### config.mk
export PLATFORM = asap7
export DESIGN_NAME = xor_stream_checksum
export DESIGN_NICKNAME = d
export VERILOG_FILES = /design/src/rtl/xor_stream_checksum.sv
export SDC_FILE = /design/constraint.sdc
export NUM_CORES = 1
export LEC_CHECK = 0
export ABC_AREA = 1
export BUFFER_PORTS_ARGS = -buffer_cell BUFx2_ASAP7_75t_R
export CAP_MARGIN = 20
export CORE_MARGIN = 1.5
export CORE_UTILIZATION = 60
export CORNER = TC
export DETAILED_ROUTE_END_ITERATION = 6
export GPL_TIMING_DRIVEN = 1
export PLACE_DENSITY = 0.86
export SLEW_MARGIN = 40
export SYNTH_ARGS = -nofsm -noshare
export SYNTH_HDL_FRONTEND = slang
export SYNTH_SLANG_ARGS = --single-unit
### constraint.sdc
# times in ps, capacitances in fF
create_clock -name clk -period 470 [get_ports clk]
set_input_delay 47 -clock clk [delete_from_list [all_inputs] [get_ports clk]]
set_output_delay 47 -clock clk [all_outputs]
set_load 2 [all_outputs]
### src/rtl/xor_stream_checksum.sv
// Streaming XOR checksum: folds a frame of words into a running XOR, then
// presents sum/parity/error/overflow/length until the consumer takes it.
module xor_stream_checksum #(
  parameter  int WIDTH   = 8,
  parameter  int MAX_LEN = 16,
  localparam int CW      = $clog2(MAX_LEN + 1)
) (
  input  logic             clk,
  input  logic             rst,
  input  logic             mode,
  input  logic             in_valid,
  output logic             in_ready,
  input  logic [WIDTH-1:0] in_data,
  input  logic             in_last,
  output logic             out_valid,
  input  logic             out_ready,
  output logic [WIDTH-1:0] out_sum,
  output logic             out_parity,
  output logic             out_err,
  output logic             out_ovf,
  output logic [CW-1:0]    out_len
);

  typedef enum logic {ACCUM = 1'b0, HOLD = 1'b1} state_t;

  typedef struct packed {
    logic [WIDTH-1:0] sum;
    logic             parity;
    logic             err;
    logic             ovf;
    logic [CW-1:0]    len;
  } res_t;

  localparam logic [CW-1:0] MAX_CNT = CW'(MAX_LEN);

  state_t           state_q, state_d;
  logic [WIDTH-1:0] acc_q, acc_d;
  logic [CW-1:0]    count_q, count_d;
  logic             mode_q, mode_d;
  res_t             res_q, res_d;

  logic [WIDTH-1:0] acc_nxt;
  logic [CW-1:0]    count_inc;
  logic             frame_mode;

  assign acc_nxt    = acc_q ^ in_data;
  assign count_inc  = count_q + CW'(1);
  // The first beat's mode governs the frame, even when it also closes it.
  assign frame_mode = (count_q == '0) ? mode : mode_q;

  always_comb begin
    state_d = state_q;
    acc_d   = acc_q;
    count_d = count_q;
    mode_d  = mode_q;
    res_d   = res_q;
    unique case (state_q)
      ACCUM: begin
        if (in_valid) begin
          mode_d = frame_mode;
          if (in_last || count_inc == MAX_CNT) begin
            res_d.sum    = acc_nxt;
            res_d.parity = ^acc_nxt;
            res_d.err    = frame_mode & (|acc_nxt);
            res_d.ovf    = ~in_last;
            res_d.len    = count_inc;
            acc_d        = '0;
            count_d      = '0;
            state_d      = HOLD;
          end else begin
            acc_d   = acc_nxt;
            count_d = count_inc;
          end
        end
      end
      HOLD: begin
        if (out_ready) state_d = ACCUM;
      end
      default: state_d = ACCUM;
    endcase
  end

  always_ff @(posedge clk) begin
    if (rst) begin
      state_q <= ACCUM;
      acc_q   <= '0;
      count_q <= '0;
      mode_q  <= 1'b0;
      res_q   <= '0;
    end else begin
      state_q <= state_d;
      acc_q   <= acc_d;
      count_q <= count_d;
      mode_q  <= mode_d;
      res_q   <= res_d;
    end
  end

  assign in_ready   = (state_q == ACCUM);
  assign out_valid  = (state_q == HOLD);
  assign out_sum    = res_q.sum;
  assign out_parity = res_q.parity;
  assign out_err    = res_q.err;
  assign out_ovf    = res_q.ovf;
  assign out_len    = res_q.len;

endmodule

==> flow_metrics.tcl, run 1 <==
set metrics [dict create \
    antenna_left 0 \
    grt-busiest-layer "M3" \
    cts_hold_repair.buffers 0 \
    die-area_um2 85.47 \
    dr.pass1.iters 4 \
    syn_to_final_growth_pct 15.14 \
    timing.critical_path.fanout_max 21 \
    chipWidth_um 9.245 \
    critical_path.endpoint_type "register" \
    postLayoutCoreUtil_pct 73.04 \
    slew_violations 0 \
    rsz0062_at_grt "false" \
    grt_first_pass_wirelength_um 676 \
    num_io_pins 32 \
    max_slew_margin_pct 60.04 \
    tritoncts_num_sinks 31 \
    hold_path_startpoint "rst" \
    setup_viol 0 \
    synthesis.nets 201 \
    final_hold_viol_count 0 \
    detailroute.wirelength.m4_um 33 \
    achievable-frequency_mhz 3520 \
    ys_seq_area_share_pct 38.63 \
    drive_gt1_share_pct 39.73 \
    footprint_of_the_multi_input_gates_um2 12.06 \
    route.detailed.drc 0 \
    first_global_vias 1564 \
    groute.layer.m4.usage_pct 2.627 \
    transition_time_of_the_tightest_slew_check_pin_ps 127.9 \
    post-route-min-period_ps 284.1 \
    timing_worst_setup_path_type "register to register" \
    numPortBuffers 31 \
    clk_pin_slew_ps 30 \
    timing.critical_path.arrival_ps 331 \
    post_synth_main_area_contributors "DFFHQNx1_ASAP7_75t_R, XOR2x2_ASAP7_75t_R, AO21x1_ASAP7_75t_R" \
    clock_tree_from_tritoncts "done" \
    dp_hpwl_um 314 \
    dr_wl_cell_um 1.521 \
    cellLeakagePower_uw 0.02277 \
    clk_latency_ps 50 \
    timing.final.crit_share_pct 60.44 \
    reg2reg_from "count_q[0]" \
    post-synth-top-area-fraction_pct 38.63 \
    clock-root-buffer "BUFx2_ASAP7_75t_R" \
    netlist_area_um2 23.40 \
    routed_wirelength_um 400 \
    core_um2 36.89 \
    yosysWarnings 1 \
    cts_max_level 2 \
    fill_cells 201 \
    finalNonFillerCells 263 \
    setup.worst_path.start "count_q[0]" \
    cts.repair_timing.setup_buffer_count 0 \
    postSynthRegisterBits 31 \
    place.gp.congestion 0.4870 \
    maxCapViolCount 0 \
    cts_made_buffers 5 \
    m2Wirelength_um 143 \
    power.ir.vdd_worst_v 0.002037 \
    synthesis.instances 187 \
    cts_resized 0 \
    start_kind "register" \
    chipHeight_um 9.245 \
    final_common_cell "BUFx2_ASAP7_75t_R" \
    tns_ps 0 \
    initial_core_util_pct 63.44 \
    vias 1538 \
    netlist.top_cell.by_area "DFFHQNx1_ASAP7_75t_R" \
    clk_path_buf_depth 2 \
    most-common-layout-cells "BUFx2_ASAP7_75t_R, INVx1_ASAP7_75t_R, DFFHQNx1_ASAP7_75t_R" \
    grt_use_total_pct 5.986 \
    p_per_area_mw_per_mm2 6474 \
    m3_wirelength_um 208 \
    post_layout_nets 232 \
    yosys.cell_types.count 25 \
    run_status "completed" \
    detail_route.vias_per_cell 5.848 \
    grt.m2_usage_pct 11.38 \
    iter_0_drt_violations 26 \
    gr-total-overflow 0 \
    grt_max_degree 22 \
    place.detailed.instances 255 \
    area.sequential_um2 9.040 \
    clock_skew_ps 4.555 \
    postSynthAreaPerCell_um2 0.1251 \
    hold_path.class "input port to register" \
    critical_path_required_ps 517 \
    core.rowCount 22 \
    antennaDiodeCount 0 \
    global_route.usage.m3_pct 12.89 \
]
-- path summary, 6_finish.rpt --
| kind | slack (ps) | cells after the start | to |
|---|---|---|---|
| setup / recovery | 186 | 6 | out_len[2] |
| hold reg to reg | 66 | 2 | out_sum[5] |
| hold / removal | 22 | 2 | acc_q[6] |
| setup reg to reg | 186 | 6 | out_len[2] |
-- worst max-delay path: stages, from the launching register on --
cell,delay (ps)
DFFHQNx1_ASAP7_75t_R,73
NOR2x2_ASAP7_75t_R,27
NAND2x2_ASAP7_75t_R,23
OAI21x1_ASAP7_75t_R,19
NAND2x2_ASAP7_75t_R,48
INVx2_ASAP7_75t_R,50
OA21x2_ASAP7_75t_R,37
-- stage by stage --
stage	cell area (um^2)	setup WS (ps)	total power, uW	hold slack, ps
CTS	26.94	187.8	174.9	21.61
detailed placement	26.27	195.6	131.1	67.10
global route	26.94	178.9	179.0	21.21
global placement	26.27	203.4	130.4	66.35
finish	26.94	185.9	174.4	22.26
floorplan	23.40	240.6	124.1	56.23
-- cells by family after synthesis --
logic type | Yosys count | share of synthesized area, %
xor+xnor | 18 | 12.40
flops | 31 | 38.63
simple gates | 46 | 18.13
compound gates | 48 | 21.00
buf+inv | 44 | 9.844
-- power breakdown --
part | switching (uW) | leakage, uW | internal (uW)
combinational | 21.2 | 0.0152 | 20.5
sequential | 2.81 | 0.00691 | 83.2
clock | 26.1 | 0.000682 | 20.6
-- flip-flops by register name, indices dropped and copies added, names as in the netlist --
register / count
out_len: 5
out_parity: 1
out_err: 1
out_sum: 8
out_valid: 1
mode_q: 1
out_ovf: 1
count_q: 5
acc_q: 8
-- routing by layer --
layer / up-vias / part of all wire (%)
M1: 639 / -
M2: 787 / 36
M3: 89 / 52
M4: 23 / 8.3
M5: 0 / 3.5
M6: 0 / 0
M7: - / 0
-- Yosys cell counts (all sizes together) --
| library cell | instances |
|---|---|
| AO21 | 19 |
| XNOR2 | 2 |
| OAI21 | 1 |
| AO32 | 1 |
| NOR2 | 15 |
| AND3 | 5 |
| XOR2 | 16 |
| AND4 | 2 |
| OR3 | 1 |
| INV | 37 |
| NAND2 | 9 |
| DFFHQN | 31 |
| AND2 | 14 |
| OA21 | 11 |
| AOI21 | 13 |
| AO22 | 2 |
| OA211 | 1 |
| BUF | 7 |
-- area by class of cell --
cell class / instances / share of cell area [%]
Multi-Input combinational cell: 112 / 44.75
Sequential cell: 31 / 33.55
Timing Repair Buffer: 31 / 8.387
Inverter: 37 / 6.061
Tap cell: 44 / 4.762
Clock buffer: 8 / 2.489
Power figures use the tool's default switching activity.
==> inputs of run 2 (changes only) <==
--- a/config.mk
+++ b/config.mk
@@ -9,11 +9,11 @@
 export BUFFER_PORTS_ARGS = -buffer_cell BUFx2_ASAP7_75t_R
 export CAP_MARGIN = 20
 export CORE_MARGIN = 1.5
-export CORE_UTILIZATION = 60
+export CORE_UTILIZATION = 50
 export CORNER = TC
 export DETAILED_ROUTE_END_ITERATION = 6
 export GPL_TIMING_DRIVEN = 1
-export PLACE_DENSITY = 0.86
+export PLACE_DENSITY = 0.77
 export SLEW_MARGIN = 40
 export SYNTH_ARGS = -nofsm -noshare
 export SYNTH_HDL_FRONTEND = slang
==> constraint.sdc (replaced) <==
# times in ps, capacitances in fF
create_clock -name clk -period 250 [get_ports clk]
set_input_delay 25 -clock clk [delete_from_list [all_inputs] [get_ports clk]]
set_output_delay 25 -clock clk [all_outputs]
set_load 2 [all_outputs]
==> flow_metrics.tcl, run 2 (synthesis results as in run 1) <==
set metrics [dict create \
    run_status "completed" \
    clock_skew_ps 3.895 \
    syn_to_final_growth_pct 18.82 \
    iter_0_drt_violations 27 \
    drive_gt1_share_pct 41.85 \
    clk_pin_slew_ps 29 \
    timing.critical_path.fanout_max 16 \
    chipHeight_um 9.841 \
    p_per_area_mw_per_mm2 11840 \
    route.detailed.drc 0 \
    clock-root-buffer "BUFx2_ASAP7_75t_R" \
    cpPeakStageDelay_ps 64 \
    timing.critical_path.arrival_ps 286 \
    max_slew_margin_pct 59.82 \
    worst-path-buf-inv 1 \
    antennaDiodeCount 0 \
    path_delay_family "simple AND/OR/NAND/NOR gates" \
    dp_hpwl_um 299.3 \
    timing_worst_setup_path_type "register to register" \
    dr_wl_cell_um 1.404 \
    cts_made_buffers 5 \
    postLayoutCoreUtil_pct 63.06 \
    place.gp.congestion 0.4938 \
    vias 1528 \
    final_common_cell "BUFx2_ASAP7_75t_R" \
    most-common-layout-cells "BUFx2_ASAP7_75t_R, INVx1_ASAP7_75t_R, DFFHQNx1_ASAP7_75t_R" \
    initial_core_util_pct 53.08 \
    tns_ps 0 \
    footprint_of_the_multi_input_gates_um2 12.06 \
    critical_path_required_ps 296 \
    tritoncts_num_sinks 31 \
    detailed_place.area_um2 26.89 \
    grt_first_pass_wirelength_um 659 \
    clock_tree_from_tritoncts "done" \
    die-area_um2 96.85 \
    core_um2 44.09 \
    detail_route.vias_per_cell 5.556 \
    final_hold_viol_count 0 \
    clk_latency_ps 50 \
    dr.pass1.iters 2 \
    final_area_um2 27.80 \
    slew_violations 0 \
    antenna_left 0 \
    maxCapViolCount 0 \
    area.sequential_um2 9.040 \
    post_layout_nets 240 \
    num_io_pins 32 \
    transition_time_of_the_tightest_slew_check_pin_ps 128.6 \
    post-route-min-period_ps 241.0 \
    gr-total-overflow 0 \
    rsz0062_at_grt "false" \
    hold_path.class "input port to register" \
    achievable-frequency_mhz 4150 \
    critical_path.endpoint_type "register" \
    clk_path_buf_depth 2 \
    first_global_vias 1532 \
    timing.final.crit_share_pct 96.39 \
    routed_wirelength_um 386 \
    cells_traversed_along_the_worst_timing_path "NOR2x1, NAND2x2, OAI21x1, NAND2x2, BUFx6f, NOR2x1, NAND2x1, AOI21x1" \
    numPortBuffers 31 \
    chipWidth_um 9.841 \
    setup_viol 0 \
    grt_max_degree 21 \
    power.ir.vdd_worst_v 0.002532 \
    fill_cells 260 \
    grt_use_total_pct 5.232 \
    cts_max_level 2 \
    start_kind "register" \
    crit_path_top_delay_cell "DFFHQNx1_ASAP7_75t_R" \
    cellLeakagePower_uw 0.02407 \
    core.rowCount 24 \
]
==> run 2: cell count changes in the layout (fill, tap and decap cells not counted) <==
| cell | delta |
|---|---|
| BUFx6f_ASAP7_75t_R | +1 |
| BUFx2_ASAP7_75t_R | +2 |
| BUFx3_ASAP7_75t_R | +5 |
| INVx2_ASAP7_75t_R | -1 |
| INVx3_ASAP7_75t_R | +1 |
==> run 2: worst register-to-register path, delay by kind of cell (launching register included) <==
family          cells  stage delay [ps]
compound gates      2               28
simple gates        5              109
buf+inv             1               36
flops               1               64
==> run 2: layout make-up <==
type                            instances  area share, %
Sequential cell                        31          32.51
Inverter                               37          5.926
Clock buffer                            8          2.412
Multi-Input combinational cell        112          43.37
Tap cell                               48          5.034
Timing Repair Buffer                   39          10.75
==> run 2: per-layer routing <==
metal | vias to the layer above | wire [um] | track usage (%)
M7 | - | 0 | 0
M1 | 655 | - | -
M3 | 67 | 169 | 9.261
M2 | 789 | 166 | 11.47
M4 | 17 | 35 | 3.060
M5 | 0 | 15 | 1.883
M6 | 0 | 0 | 0
==> run 2: final timing paths <==
check / startpoint / to / slack, ps / cells after the start
worst max-delay path: count_q[2] / out_err / 9 / 8
worst min-delay path: in_last / out_ovf / 5 / 3
worst max register to register: count_q[2] / out_err / 9 / 8
worst min register to register: out_sum[6] / out_sum[6] / 66 / 2
==> run 2: per-stage QoR <==
step                total power [uW]  worst slack (ps)  cells  hold slack, ps
floorplan                      233.3             20.56    187           34.23
global placement               247.4             5.798    264           58.02
detailed placement             247.8             1.418    264           58.62
CTS                            331.3            0.4084    274           4.384
global route                   341.4             2.886    275          0.9171
finish                         329.2             9.019    275           5.389
==> run 2: timing repair <==
item                                   CTS  global route
resized for setup                        0             1
setup endpoints to repair                0            12
endpoints found under the hold margin    3             0
setup buffers                            0             1
hold buffers                             2             0
==> run 2: report_power, final <==
group          internal, uW  switching (uW)  total [uW]
Sequential              156            4.96         161
Combinational          40.5            39.9        80.4
Clock                  38.7            48.7        87.4
Total                   236            93.5         329
==> inputs of run 3 (changes only) <==
--- a/config.mk
+++ b/config.mk
@@ -13,7 +13,7 @@
 export CORNER = TC
 export DETAILED_ROUTE_END_ITERATION = 6
 export GPL_TIMING_DRIVEN = 1
-export PLACE_DENSITY = 0.77
+export PLACE_DENSITY = 0.85
 export SLEW_MARGIN = 40
 export SYNTH_ARGS = -nofsm -noshare
 export SYNTH_HDL_FRONTEND = slang
==> flow_metrics.tcl, run 3 (synthesis results as in run 1) <==
set metrics [dict create \
    run_status "completed" \
    dr.pass1.iters 2 \
    slew_violations 0 \
    antennaDiodeCount 0 \
    syn_to_final_growth_pct 19.13 \
    first_global_vias 1518 \
    clk_path_buf_depth 2 \
    num_io_pins 32 \
    m3_wirelength_um 183 \
    dr_wl_cell_um 1.447 \
    timing_worst_setup_path_type "register to register" \
    timing.final.crit_share_pct 96.00 \
    initial_core_util_pct 53.08 \
    chipHeight_um 9.841 \
    tns_ps 0 \
    clock-root-buffer "BUFx2_ASAP7_75t_R" \
    p_total_uw 334.2 \
    cts_made_buffers 5 \
    maxCapViolCount 0 \
    antenna_left 0 \
    vias 1541 \
    die-area_um2 96.85 \
    start_kind "register" \
    cts_max_level 2 \
    m2Wirelength_um 162 \
    timing.rr.end "out_parity" \
    transition_time_of_the_tightest_slew_check_pin_ps 96.79 \
    post_layout_nets 241 \
    post-route-min-period_ps 240.0 \
    route.detailed.drc 0 \
    reg2reg_from "count_q[1]" \
    clock_tree_from_tritoncts "done" \
    place.gp.congestion 0.4837 \
    setup.worst_path.start "count_q[1]" \
    detail_route.vias_per_cell 5.604 \
    most-common-layout-cells "BUFx2_ASAP7_75t_R, INVx1_ASAP7_75t_R, DFFHQNx1_ASAP7_75t_R" \
    core_um2 44.09 \
    final_common_cell "BUFx2_ASAP7_75t_R" \
    fill_cells 253 \
    gr-total-overflow 0 \
    timing.critical_path.to "out_parity" \
    rsz0062_at_grt "false" \
    final_hold_viol_count 0 \
    post-route-worst-setup-slack_ps 10.01 \
    grt_first_pass_wirelength_um 649 \
    detailroute.wirelength.m4_um 28 \
    achievable-frequency_mhz 4167 \
    critical_path.endpoint_type "register" \
    grt_use_total_pct 5.198 \
    timing.critical_path.arrival_ps 277 \
    numPortBuffers 31 \
    power.ir.vdd_worst_v 0.002059 \
    r2r_cell_count 7 \
    grt_max_degree 16 \
    clock_skew_ps 3.870 \
    dp_hpwl_um 319 \
    drive_gt1_share_pct 41.85 \
    core.rowCount 24 \
    chipWidth_um 9.841 \
    tritoncts_num_sinks 31 \
    setup_viol 0 \
    iter_0_drt_violations 3 \
    critical_path_required_ps 287 \
    area.sequential_um2 9.040 \
    routed_wirelength_um 398 \
    footprint_of_the_multi_input_gates_um2 12.06 \
    clk_latency_ps 50 \
    clk_pin_slew_ps 27 \
    cellLeakagePower_uw 0.02415 \
    finalNonFillerCells 275 \
    cts.repair_timing.setup_buffer_count 0 \
    p_per_area_mw_per_mm2 11990 \
    place.detailed.instances 267 \
    timing.critical_path.fanout_max 11 \
    max_slew_margin_pct 69.75 \
    dp_slack_ps 6.502 \
    hold_path.class "input port to register" \
    regToRegSetupSlack_ps 10 \
]
## run 3: power breakdown
part	internal [uW]	leakage, uW	switching (uW)
clock	44.3	0.000784	47.2
combinational	40.8	0.0165	40.5
sequential	156	0.00691	4.94
total	242	0.0241	92.7
## run 3: critical path: stages, from the launching register on
cell and delay, ps:
DFFHQNx1_ASAP7_75t_R 68, NOR2x2_ASAP7_75t_R 20, NAND2x2_ASAP7_75t_R 14, OAI21x1_ASAP7_75t_R 22
NAND2x2_ASAP7_75t_R 27, BUFx4f_ASAP7_75t_R 34, AO21x1_ASAP7_75t_R 27, AOI21x1_ASAP7_75t_R 14
## run 3: worst min-delay path by stage
stage / endpoint / slack [ps] / from / cells after the start
6_report: out_ovf / 7 / in_last / 3
3_3_place_gp: out_valid / 59 / out_ready / 3
3_5_place_dp: out_valid / 59 / out_ready / 3
2_1_floorplan: out_sum[0] / 34 / rst / 2
4_1_cts: out_valid / 1 / out_ready / 3
5_1_grt: out_ovf / 4 / in_last / 3
## run 3: cell type report
type                            instances  share of cell area (%)
Clock buffer                            7                   2.458
Inverter                               37                   5.858
Multi-Input combinational cell        112                   43.25
Sequential cell                        31                   32.43
Tap cell                               48                   5.021
Timing Repair Buffer                   40                   10.98
## run 3: repair_timing
item,in CTS,in global routing
gates resized for setup,0,1
setup endpoints to repair,0,9
hold buffers,0,1
hold endpoints to repair,0,1
## run 3: layer usage
metal | GRT usage, % | part of all wire (%) | vias to the layer above
M5 | 2.953 | 6.0 | 0
M6 | 0 | 0 | 0
M7 | 0 | 0 | -
M3 | 9.800 | 46 | 76
M2 | 10.88 | 41 | 786
M4 | 1.820 | 7.0 | 22
M1 | - | - | 657
## run 3: metrics by stage
stage / util (%) / cell area (um^2) / hold WS, ps
2_1_floorplan: - / 23.40 / 34.23
3_3_place_gp: 61.44 / 27.09 / 58.65
3_5_place_dp: 61.44 / 27.09 / 58.95
4_1_cts: 63.00 / 27.77 / 1.041
5_1_grt: 63.23 / 27.88 / 4.218
6_report: 63.23 / 27.88 / 7.140
